### config.mk
export PLATFORM = asap7
export DESIGN_NAME = multicycle_control
export DESIGN_NICKNAME = d
export VERILOG_FILES = /design/src/rtl/ctrl_pkg.sv /design/src/rtl/alu_decoder.sv /design/src/rtl/multicycle_control.sv
export SDC_FILE = /design/constraint.sdc
export NUM_CORES = 1
export LEC_CHECK = 0
export ABC_AREA = 1
export BUFFER_PORTS_ARGS = -buffer_cell BUFx2_ASAP7_75t_R
export CAP_MARGIN = 25
export CELL_PAD_IN_SITES_DETAIL_PLACEMENT = 1
export CELL_PAD_IN_SITES_GLOBAL_PLACEMENT = 1
export CORE_MARGIN = 2
export CORE_UTILIZATION = 41
export CORNER = BC
export DETAILED_ROUTE_END_ITERATION = 16
export PLACE_DENSITY_LB_ADDON = 0.1
export SYNTH_ARGS = -nofsm -noshare
export SYNTH_HDL_FRONTEND = slang
export SYNTH_HIERARCHICAL = 1
export SYNTH_MINIMUM_KEEP_SIZE = 0
export SYNTH_SLANG_ARGS = --single-unit
### constraint.sdc
# times in ps, capacitances in fF
create_clock -name clk -period 200 [get_ports clk]
set_clock_uncertainty 5 [all_clocks]
set_input_delay 20 -clock clk [delete_from_list [all_inputs] [get_ports clk]]
set_output_delay 20 -clock clk [all_outputs]
set_load 1 [all_outputs]
### src/rtl/ctrl_pkg.sv
// Shared encodings for the multicycle RV32I controller: FSM states, opcodes,
// ALU operations and the datapath mux selects it drives.
package ctrl_pkg;

  typedef enum logic [3:0] {
    S_FETCH, S_DECODE, S_MEMADR, S_MEMRD, S_MEMWB, S_MEMWR, S_EXECR, S_EXECI,
    S_ALUWB, S_BRANCH, S_JAL1, S_JAL2, S_JALR1, S_JALR2, S_UTYPE, S_HALT
  } state_t;

  typedef enum logic [1:0] {OPC_ADD, OPC_RTYPE, OPC_ITYPE} op_class_t;

  localparam logic [6:0] OP_LOAD   = 7'b0000011;
  localparam logic [6:0] OP_STORE  = 7'b0100011;
  localparam logic [6:0] OP_RTYPE  = 7'b0110011;
  localparam logic [6:0] OP_ITYPE  = 7'b0010011;
  localparam logic [6:0] OP_BRANCH = 7'b1100011;
  localparam logic [6:0] OP_JAL    = 7'b1101111;
  localparam logic [6:0] OP_JALR   = 7'b1100111;
  localparam logic [6:0] OP_LUI    = 7'b0110111;
  localparam logic [6:0] OP_AUIPC  = 7'b0010111;
  localparam logic [6:0] OP_SYSTEM = 7'b1110011;

  localparam logic [3:0] ALU_ADD  = 4'b0000;
  localparam logic [3:0] ALU_SUB  = 4'b0001;
  localparam logic [3:0] ALU_AND  = 4'b0010;
  localparam logic [3:0] ALU_OR   = 4'b0011;
  localparam logic [3:0] ALU_XOR  = 4'b0100;
  localparam logic [3:0] ALU_SLL  = 4'b0101;
  localparam logic [3:0] ALU_SRL  = 4'b0110;
  localparam logic [3:0] ALU_SRA  = 4'b0111;
  localparam logic [3:0] ALU_SLT  = 4'b1000;
  localparam logic [3:0] ALU_SLTU = 4'b1001;

  localparam logic [2:0] IMM_I = 3'b000;
  localparam logic [2:0] IMM_S = 3'b001;
  localparam logic [2:0] IMM_B = 3'b010;
  localparam logic [2:0] IMM_U = 3'b011;
  localparam logic [2:0] IMM_J = 3'b100;

  localparam logic [1:0] SRCA_PC    = 2'b00;
  localparam logic [1:0] SRCA_OLDPC = 2'b01;
  localparam logic [1:0] SRCA_RS1   = 2'b10;
  localparam logic [1:0] SRCA_ZERO  = 2'b11;

  localparam logic [1:0] SRCB_RS2  = 2'b00;
  localparam logic [1:0] SRCB_IMM  = 2'b01;
  localparam logic [1:0] SRCB_FOUR = 2'b10;

  localparam logic [1:0] RES_ALUOUT = 2'b00;
  localparam logic [1:0] RES_MEM    = 2'b01;
  localparam logic [1:0] RES_ALU    = 2'b10;

  function automatic logic is_wait_state(input state_t s);
    return (s == S_FETCH) || (s == S_MEMRD) || (s == S_MEMWR);
  endfunction

endpackage

### src/rtl/alu_decoder.sv
// Funct3/Funct7 to ALU operation for R-type and I-type execute cycles; combinational.
// OPC_ADD forces ADD for address, PC and link arithmetic.
module alu_decoder
  import ctrl_pkg::*;
(
  input  op_class_t   op_class,
  input  logic [2:0]  funct3,
  input  logic        funct7_b5,
  output logic [3:0]  alu_control
);

  always_comb begin
    alu_control = ALU_ADD;
    if (op_class != OPC_ADD) begin
      case (funct3)
        // I-type ADDI carries immediate bits in Funct7, so only R-type may subtract
        3'b000:  alu_control = (op_class == OPC_RTYPE && funct7_b5) ? ALU_SUB : ALU_ADD;
        3'b001:  alu_control = ALU_SLL;
        3'b010:  alu_control = ALU_SLT;
        3'b011:  alu_control = ALU_SLTU;
        3'b100:  alu_control = ALU_XOR;
        3'b101:  alu_control = funct7_b5 ? ALU_SRA : ALU_SRL;
        3'b110:  alu_control = ALU_OR;
        default: alu_control = ALU_AND;
      endcase
    end
  end

endmodule

### src/rtl/multicycle_control.sv
// Multicycle RV32I sequencer over one shared memory port; FETCH/MEMRD/MEMWR stall on
// mem_ready (minimum 1 cycle each) and fault-halt after TIMEOUT_CYCLES unanswered cycles.
module multicycle_control
  import ctrl_pkg::*;
#(
  parameter int TIMEOUT_CYCLES = 255,
  parameter int CNT_W          = 32
)(
  input  logic             clk,
  input  logic             reset,
  input  logic [6:0]       Opcode,
  input  logic [2:0]       Funct3,
  input  logic [6:0]       Funct7,
  input  logic             br_taken,
  input  logic             mem_ready,
  output logic             mem_req,
  output logic             MemWrite,
  output logic             AdrSrc,
  output logic             IRWrite,
  output logic             PCWrite,
  output logic             RegWrite,
  output logic [1:0]       ALUSrcA,
  output logic [1:0]       ALUSrcB,
  output logic [3:0]       ALUControl,
  output logic [2:0]       ImmSrc,
  output logic [1:0]       ResultSrc,
  output logic             halted,
  output logic             fault,
  output logic [CNT_W-1:0] cycle_cnt,
  output logic [CNT_W-1:0] instret_cnt
);

  localparam int WAIT_W = $clog2(TIMEOUT_CYCLES + 1);

  state_t            state;
  logic [WAIT_W-1:0] wait_cnt;
  logic              stall;
  logic              timeout;
  logic              retire;
  logic              is_ebreak;
  op_class_t         op_class;
  logic [3:0]        alu_dec;

  assign stall   = is_wait_state(state) && !mem_ready;
  assign timeout = stall && (wait_cnt == WAIT_W'(TIMEOUT_CYCLES - 1));
  assign retire  = (state == S_MEMWB) || (state == S_ALUWB) || (state == S_BRANCH) ||
                   (state == S_JAL2) || (state == S_JALR2) || (state == S_MEMWR && mem_ready);
  assign halted  = (state == S_HALT);

  // IR[20] is not routed here, so ECALL/EBREAK (Funct3 = 0, Funct7 = 0) both stop cleanly
  assign is_ebreak = (Funct3 == 3'b000) && (Funct7 == 7'b0000000);

  assign op_class = (state == S_EXECR) ? OPC_RTYPE :
                    (state == S_EXECI) ? OPC_ITYPE : OPC_ADD;

  alu_decoder u_alu_decoder (
    .op_class    (op_class),
    .funct3      (Funct3),
    .funct7_b5   (Funct7[5]),
    .alu_control (alu_dec)
  );

  always_ff @(posedge clk or posedge reset) begin
    if (reset) begin
      state       <= S_FETCH;
      wait_cnt    <= '0;
      fault       <= 1'b0;
      cycle_cnt   <= '0;
      instret_cnt <= '0;
    end else begin
      if (state != S_HALT) cycle_cnt <= cycle_cnt + CNT_W'(1);
      if (retire) instret_cnt <= instret_cnt + CNT_W'(1);
      wait_cnt <= '0;
      if (stall) begin
        if (timeout) begin
          state <= S_HALT;
          fault <= 1'b1;
        end else begin
          wait_cnt <= wait_cnt + WAIT_W'(1);
        end
      end else begin
        case (state)
          S_FETCH:  state <= S_DECODE;
          S_DECODE: begin
            case (Opcode)
              OP_LOAD, OP_STORE: state <= S_MEMADR;
              OP_RTYPE:          state <= S_EXECR;
              OP_ITYPE:          state <= S_EXECI;
              OP_BRANCH:         state <= S_BRANCH;
              OP_JAL:            state <= S_JAL1;
              OP_JALR:           state <= S_JALR1;
              OP_LUI, OP_AUIPC:  state <= S_UTYPE;
              OP_SYSTEM: begin
                state <= S_HALT;
                fault <= !is_ebreak;
              end
              default: begin
                state <= S_HALT;
                fault <= 1'b1;
              end
            endcase
          end
          S_MEMADR: state <= (Opcode == OP_STORE) ? S_MEMWR : S_MEMRD;
          S_MEMRD:  state <= S_MEMWB;
          S_EXECR, S_EXECI, S_UTYPE: state <= S_ALUWB;
          S_JAL1:   state <= S_JAL2;
          S_JALR1:  state <= S_JALR2;
          S_HALT:   state <= S_HALT;
          default:  state <= S_FETCH;
        endcase
      end
    end
  end

  // Strobes are held low while reset is asserted so an in-flight access is dropped at once
  always_comb begin
    mem_req    = 1'b0;
    MemWrite   = 1'b0;
    AdrSrc     = 1'b0;
    IRWrite    = 1'b0;
    PCWrite    = 1'b0;
    RegWrite   = 1'b0;
    ALUSrcA    = SRCA_PC;
    ALUSrcB    = SRCB_RS2;
    ALUControl = ALU_ADD;
    ImmSrc     = IMM_I;
    ResultSrc  = RES_ALUOUT;
    if (!reset) begin
      case (state)
        S_FETCH: begin
          mem_req   = 1'b1;
          ALUSrcB   = SRCB_FOUR;
          ResultSrc = RES_ALU;
          IRWrite   = mem_ready;
          PCWrite   = mem_ready;
        end
        S_DECODE: begin
          ALUSrcA = SRCA_OLDPC;
          ALUSrcB = SRCB_IMM;
          ImmSrc  = IMM_B;
        end
        S_MEMADR: begin
          ALUSrcA = SRCA_RS1;
          ALUSrcB = SRCB_IMM;
          ImmSrc  = (Opcode == OP_STORE) ? IMM_S : IMM_I;
        end
        S_MEMRD: begin
          mem_req = 1'b1;
          AdrSrc  = 1'b1;
        end
        S_MEMWB: begin
          ResultSrc = RES_MEM;
          RegWrite  = 1'b1;
        end
        S_MEMWR: begin
          mem_req  = 1'b1;
          MemWrite = 1'b1;
          AdrSrc   = 1'b1;
        end
        S_EXECR: begin
          ALUSrcA    = SRCA_RS1;
          ALUControl = alu_dec;
        end
        S_EXECI: begin
          ALUSrcA    = SRCA_RS1;
          ALUSrcB    = SRCB_IMM;
          ALUControl = alu_dec;
        end
        S_ALUWB: RegWrite = 1'b1;
        S_BRANCH: begin
          ALUSrcA    = SRCA_RS1;
          ALUControl = ALU_SUB;
          PCWrite    = br_taken;
        end
        S_JAL1, S_JALR1: begin
          ALUSrcA   = SRCA_OLDPC;
          ALUSrcB   = SRCB_FOUR;
          ResultSrc = RES_ALU;
          RegWrite  = 1'b1;
        end
        S_JAL2: begin
          ALUSrcA   = SRCA_OLDPC;
          ALUSrcB   = SRCB_IMM;
          ImmSrc    = IMM_J;
          ResultSrc = RES_ALU;
          PCWrite   = 1'b1;
        end
        S_JALR2: begin
          ALUSrcA   = SRCA_RS1;
          ALUSrcB   = SRCB_IMM;
          ResultSrc = RES_ALU;
          PCWrite   = 1'b1;
        end
        S_UTYPE: begin
          ALUSrcA = (Opcode == OP_LUI) ? SRCA_ZERO : SRCA_OLDPC;
          ALUSrcB = SRCB_IMM;
          ImmSrc  = IMM_U;
        end
        default: ;
      endcase
    end
  end

endmodule
==> results of run 1 <==
==> routing by layer <==
layer	routed length (µm)	vias to the layer above	global-route usage
M3	998	243	0.154
M5	48	2	0.0194
M1	-	2419	-
M4	191	61	0.0365
M2	745	3463	0.147
M6	0	2	0
M7	1	-	0
==> final timing paths <==
kind	startpoint	endpoint	slack, ps	cells after the start
max	state[3]	ALUControl[0]	-63	11
min	reset	fault	7	4
max reg2reg	state[0]	instret_cnt[13]	-45	13
min reg2reg	instret_cnt[31]	instret_cnt[31]	36	1
max in group asynchronous	reset	instret_cnt[14]	94	5
min in group clk	mem_ready	state[3]	11	5
==> registers in the layout, indices dropped and copies added (netlist names) <==
name         count
cycle_cnt       32
state            4
fault            1
wait_cnt         8
instret_cnt     32
==> through the flow <==
step           worst slack [ps]  setup TNS (ps)  cells
6_report                  -63.3           -2437   1030
3_5_place_dp              -12.6            -302    971
4_1_cts                   -64.6           -2095   1016
3_3_place_gp              -8.80            -170    971
5_1_grt                   -73.9           -2992   1030
2_1_floorplan             -21.1            -463    686
==> final cells by class <==
cell class                 count  area, µm²
fill                        1449       79.9
multi-input combinational    413       48.7
sequential                    77       29.2
timing repair buffer         233       21.2
inverter                     112       5.37
tie                           77       3.37
tap                          102       2.97
clock buffer                  11       1.22
clock inverter                 5      0.700
==> cells in the final DEF, fill, tap and decap left out, types with 2 or more instances in the layout <==
| cell type | Yosys | final |
|---|---|---|
| BUFx4f | 1 | 2 |
| AND3x1 | 47 | 41 |
| DFFASRHQNx1 | 77 | 77 |
| NAND3x2 | 0 | 3 |
| AND2x2 | 26 | 19 |
| BUFx2 | 4 | 96 |
| INVx1 | 102 | 97 |
| XOR2x1 | 9 | 9 |
| AND2x4 | 1 | 8 |
| AND3x4 | 0 | 7 |
| TIEHIx1 | 1 | 77 |
| INVx4 | 4 | 3 |
| NOR2x1 | 89 | 77 |
| OAI21x1 | 17 | 17 |
| INVx3 | 1 | 2 |
| AOI21x1 | 14 | 14 |
| INVx2 | 3 | 8 |
| AND4x1 | 8 | 8 |
| XOR2x2 | 40 | 40 |
| AO21x1 | 13 | 13 |
| BUFx3 | 0 | 101 |
| BUFx6f | 1 | 34 |
| OR4x1 | 4 | 4 |
| NOR3x2 | 2 | 2 |
| INVx5 | 2 | 5 |
| BUFx4 | 0 | 9 |
| NAND3x1 | 21 | 18 |
| NAND2x1 | 70 | 56 |
| NOR3x1 | 9 | 9 |
| NOR2x2 | 12 | 24 |
| OA21x2 | 12 | 12 |
| NAND2x2 | 11 | 26 |
==> power breakdown <==
group	total (mW)	leakage (nW)	internal (mW)	switching [mW]
logic	2.09	60.3	1.09	0.997
registers	0.616	8.37	0.549	0.0661
clock network	0.403	1.34	0.167	0.236
==> what timing repair did <==
action	in CTS	in global routing
setup endpoints to repair	71	88
setup buffers	26	14
cloned	3	0
pin swaps	39	21
gates resized for setup	62	26
hold buffers	2	0
endpoints found under the hold margin	2	0
==> worst max-delay path, stage by stage (launching register included) <==
cell and delay [ps]:
DFFASRHQNx1 45, BUFx6f 19, INVx5 6, NOR2x2 10, AND3x4 21, NOR2x2 11, NOR2x1 12, NAND2x1 15
NAND2x2 6, AO21x1 14, AND2x2 15, BUFx3 13
==> cell families (layout without fill, tap and decap cells) <==
group	after synthesis	count (layout)
and+or+nand+nor	305	306
buffers and inverters	120	361
DFF	77	77
AOI/OAI and AO/OA	58	58
xor gates and xnor gates	49	49
other	1	77
==> results.py, run 1 <==
metrics = {
    "status": {
        "status": "complete, but fails checks",
        "violations": "negative setup slack",
    },
    "clock_tree": {
        "cts_buffers": 9,
        "clk_latency_ps": 50,
        "htree_levels": 3,
        "clkSinkCount": 77,
        "path_clk_slew_ps": 20,
        "clk_path_buf_depth": 2,
        "cts_tree": "done",
        "cts-root-buf": "BUFx4",
    },
    "yosys": {
        "synth_fa_ha_area_frac": 0,
        "yosys_register_bits": 77,
        "synth_common_cells": "INVx1 (102), NOR2x1 (89), DFFASRHQNx1 (77)",
        "yosys.area_share.simple": 0.383,
        "synth_cells": 610,
        "synth_area_um2": 80.8,
        "synth.top_cell.area_share": 0.361,
        "synth_top_flop_cell": "DFFASRHQNx1",
        "synth_comb_area_leader": "simple AND/OR/NAND/NOR gates",
        "synth_xor_area_frac": 0.0989,
        "synth_warnings": 33,
        "ys_seq_area_frac": 0.361,
        "synth.avg_cell_area_um2": 0.132,
        "synth.distinct_cells": 36,
        "synth_compound_area_frac": 0.0779,
        "synth_area_leader_cell": "DFFASRHQNx1",
        "async_flop_share": 1.00,
        "yosys-top-cells-area": "DFFASRHQNx1 (36%), NOR2x1 (9.6%), XOR2x2 (7.9%)",
        "yosysMostFrequentCell": "INVx1",
    },
    "timing": {
        "finalHoldViolCount": 0,
        "worst_pin_slew_ps": 122,
        "slew_violations": 0,
        "setup_viol": 87,
        "relSlewSlack": 0.618,
        "layout_worst_path_cycle_share": 1.32,
        "min_period_ps": 263,
        "rsz0062_at_grt": "true",
        "holdWs_ps": 6.82,
        "timing.fmax_mhz": 3800,
        "setup_ws_ps": -63.3,
    },
    "worst_setup_path": {
        "cp.arrival_ps": 238,
        "crit_path_end_kind": "output pin",
        "path_class": "register to output pin",
        "crit_required_ps": 175,
        "path_max_fanout": 4,
        "worst_setup_path_start_kind": "register",
    },
    "power": {
        "p_leak_nw": 70.0,
        "power_density_nw_per_um2": 27600,
        "peakVddDrop_mv": 9.52,
        "finalPower_mw": 3.11,
    },
    "global_route": {
        "grt_overflow": 0,
        "grt_pass1_wl_um": 3090,
        "grt_max_degree": 50,
        "grt_pass1_vias": 6075,
        "grt_usage": 0.0734,
    },
    "drt": {
        "wl_per_cell_um": 1.93,
        "drt_iter0_markers": 56,
        "vias_per_cell": 6.01,
        "vias": 6190,
        "drc": 0,
        "ant_nets": 0,
        "firstDrtPassIters": 4,
        "finalWirelength_um": 1990,
    },
    "finish": {
        "postLayoutCellArea_um2": 113,
        "layout.nets": 944,
        "antennaDiodeCount": 0,
        "syn_to_final_growth_pct": 39.5,
        "layout-drive-gt1-share": 0.439,
        "fin_util": 0.585,
    },
    "run": {
        "cap_violations": 0,
    },
    "floorplan": {
        "die_height_um": 18.0,
        "die_w_um": 18.0,
        "pin_count": 106,
        "core-area_um2": 193,
        "start_util": 0.420,
        "dieArea_um2": 325,
        "rows": 51,
    },
    "place": {
        "dpl.hpwl_um": 1530,
        "placed_cell_area_um2": 103,
        "gp_congestion": 0.550,
        "io_buffers": 105,
    },
    "worst_hold_path": {
        "min_path_type": "input port to async pin",
    },
}
Power figures use the tool's default switching activity.
==> inputs of run 2 (changes only) <==
--- a/config.mk
+++ b/config.mk
@@ -5,7 +5,6 @@
 export SDC_FILE = /design/constraint.sdc
 export NUM_CORES = 1
 export LEC_CHECK = 0
-export ABC_AREA = 1
 export BUFFER_PORTS_ARGS = -buffer_cell BUFx2_ASAP7_75t_R
 export CAP_MARGIN = 25
 export CELL_PAD_IN_SITES_DETAIL_PLACEMENT = 1
==> run 2 against run 1 <==
Net effect:
- the flow still finishes with violations (negative setup slack)
- largest power group unchanged
- die area down 12%
- worst hold slack worse by 3.0 ps
- power fell by 0.46%
- maximum frequency is 1.2% lower
==> results.py, run 2 <==
metrics = {
    "global_route": {
        "grt_overflow": 0,
        "grt_pass1_vias": 5567,
        "grt_pass1_wl_um": 2920,
        "grt_usage": 0.0791,
        "grt_max_degree": 40,
    },
    "clock_tree": {
        "cts_tree": "done",
        "path_clk_slew_ps": 18,
        "clk_path_buf_depth": 2,
        "htree_levels": 3,
        "cts-root-buf": "BUFx4",
        "cts_buffers": 9,
        "clk_latency_ps": 49,
        "clkSinkCount": 77,
    },
    "yosys": {
        "async_flop_share": 1.00,
        "synth_area_um2": 68.9,
        "yosys-top-cells-area": "DFFASRHQNx1 (42%), XNOR2x2 (11%), INVx1 (5.3%)",
        "ys_seq_area_frac": 0.423,
        "synth.top_cell.area_share": 0.423,
        "synth.distinct_cells": 32,
        "synth_area_leader_cell": "DFFASRHQNx1",
        "synth_cells": 483,
        "synth_common_cells": "INVx1 (83), DFFASRHQNx1 (77), XNOR2x2 (49)",
        "yosysMostFrequentCell": "INVx1",
        "synth_warnings": 33,
        "yosys_register_bits": 77,
        "synth_top_flop_cell": "DFFASRHQNx1",
        "synth.avg_cell_area_um2": 0.143,
    },
    "finish": {
        "postLayoutCellArea_um2": 99.2,
        "layout-drive-gt1-share": 0.473,
        "final_common_cell": "BUFx3",
        "layout.nets": 811,
        "reg_top3": "cycle_cnt (32), instret_cnt (32), wait_cnt (8)",
        "stdcell_count": 889,
        "final_cell_mix": "BUFx3 (112), BUFx2 (87), INVx1 (78), DFFASRHQNx1 (77), TIEHIx1 (77)",
        "syn_to_final_growth_pct": 43.9,
        "antennaDiodeCount": 0,
    },
    "timing": {
        "relSlewSlack": 0.721,
        "slew_violations": 0,
        "setup_viol": 94,
        "finalHoldViolCount": 0,
        "layout_worst_path_cycle_share": 1.33,
        "worst_pin_slew_ps": 89.4,
        "min_period_ps": 267,
        "holdWs_ps": 3.83,
        "setup_ws_ps": -66.6,
        "rsz0062_at_grt": "true",
        "timing.fmax_mhz": 3750,
    },
    "floorplan": {
        "start_util": 0.421,
        "die_height_um": 17.0,
        "dieArea_um2": 288,
        "pin_count": 106,
        "rows": 47,
        "die_w_um": 17.0,
        "core-area_um2": 164,
    },
    "worst_setup_path": {
        "crit_path_end_kind": "output pin",
        "path_max_fanout": 2,
        "cp-startpoint": "state[2]",
        "reg2reg_depth": 9,
        "slowest_delay_ps": 45,
        "timing.rr.end": "cycle_cnt[24]",
        "critPathSlowestCell": "DFFASRHQNx1",
        "r2r_start": "state[2]",
        "crit_required_ps": 175,
        "crit_chain": "BUFx3, NOR2x2, BUFx6f, AND3x4, NAND2x1, OA21x2, OA211x2, AND4x1, OA21x2, BUFx3",
        "cp.arrival_ps": 242,
        "worst_setup_path_start_kind": "register",
        "rrSetupSlack_ps": -52,
        "path_class": "register to output pin",
    },
    "drt": {
        "drt_iter0_markers": 158,
        "vias_per_cell": 6.47,
        "drc": 0,
        "finalWirelength_um": 1910,
        "vias": 5751,
        "ant_nets": 0,
        "wl_per_cell_um": 2.15,
        "firstDrtPassIters": 4,
    },
    "power": {
        "peakVddDrop_mv": 6.97,
        "power_density_nw_per_um2": 31200,
        "p_leak_nw": 66.1,
    },
    "place": {
        "io_buffers": 105,
        "gp_congestion": 0.575,
        "placed_cell_area_um2": 88.5,
        "place_inst": 823,
        "dpl.hpwl_um": 1350,
    },
    "worst_hold_path": {
        "holdPathEnd": "fault",
        "hp-start": "Opcode[4]",
        "hold_depth": 3,
        "min_path_type": "input port to register",
    },
    "run": {
        "cap_violations": 0,
    },
    "status": {
        "violations": "negative setup slack",
        "status": "complete, but fails checks",
    },
}
-- run 2: how the worst max path moves through the flow --
stage	endpoint	cells after the start
final	ALUControl[0]	10
after global routing	ALUControl[0]	10
after CTS	ALUControl[0]	9
after detailed placement	cycle_cnt[24]	6
after global placement	ALUControl[0]	8
after floorplan	instret_cnt[25]	8
-- run 2: cells by family (layout without fill, tap and decap cells) --
| kind of cell | count (synthesis) | count (layout) | share of synthesized area |
|---|---|---|---|
| simple gates | 189 | 190 | 0.261 |
| buf+inv | 103 | 337 | 0.0806 |
| flops | 77 | 77 | 0.423 |
| xor+xnor | 63 | 63 | 0.149 |
| compound gates | 50 | 51 | 0.0859 |
| other cells | 1 | 77 | 0.000635 |
-- run 2: critical path, delay by kind of cell (launching register included) --
family	cells	cell delay, ps
simple gates	4	52
compound gates	3	50
flops	1	45
buf+inv	3	45
-- run 2: layer usage --
layer	vias to the layer above	global-route usage	wire length, µm
M1	2152	-	-
M2	3219	0.164	680
M3	309	0.168	987
M4	71	0.0295	182
M5	0	0.0226	62
M6	0	0	0
M7	-	0	0
-- run 2: through the flow --
step	setup TNS (ps)	total power [mW]	utilization	setup WS (ps)
floorplan	-707	1.71	-	-23.8
global placement	-879	2.15	0.540	-23.1
detailed placement	-1075	2.17	0.540	-27.0
CTS	-2672	2.97	0.590	-66.1
global route	-3579	3.19	0.606	-74.3
finish	-3099	3.09	0.606	-66.6
-- run 2: power breakdown --
part           total [mW]  switching [mW]  internal (mW)
Clock               0.446           0.216          0.230
Sequential          0.668          0.0692          0.599
Combinational        1.98           0.866           1.11
-- run 2: final cells by class --
| type | instances | area, µm² |
|---|---|---|
| Clock buffer | 13 | 1.74 |
| Clock inverter | 3 | 0.277 |
| Fill cell | 1243 | 64.6 |
| Inverter | 83 | 3.88 |
| Multi-Input combinational cell | 304 | 35.6 |
| Sequential cell | 77 | 29.2 |
| Tap cell | 94 | 2.74 |
| Tie cell | 77 | 3.37 |
| Timing Repair Buffer | 238 | 22.4 |
-- run 2: what timing repair did --
| action | CTS | global route |
|---|---|---|
| hold endpoints to repair | 9 | 0 |
| endpoints found under the setup margin | 85 | 90 |
| resized for setup | 80 | 42 |
| pin swaps | 63 | 34 |
| setup buffers | 30 | 18 |
| gates cloned | 6 | 0 |
| hold buffers | 2 | 0 |
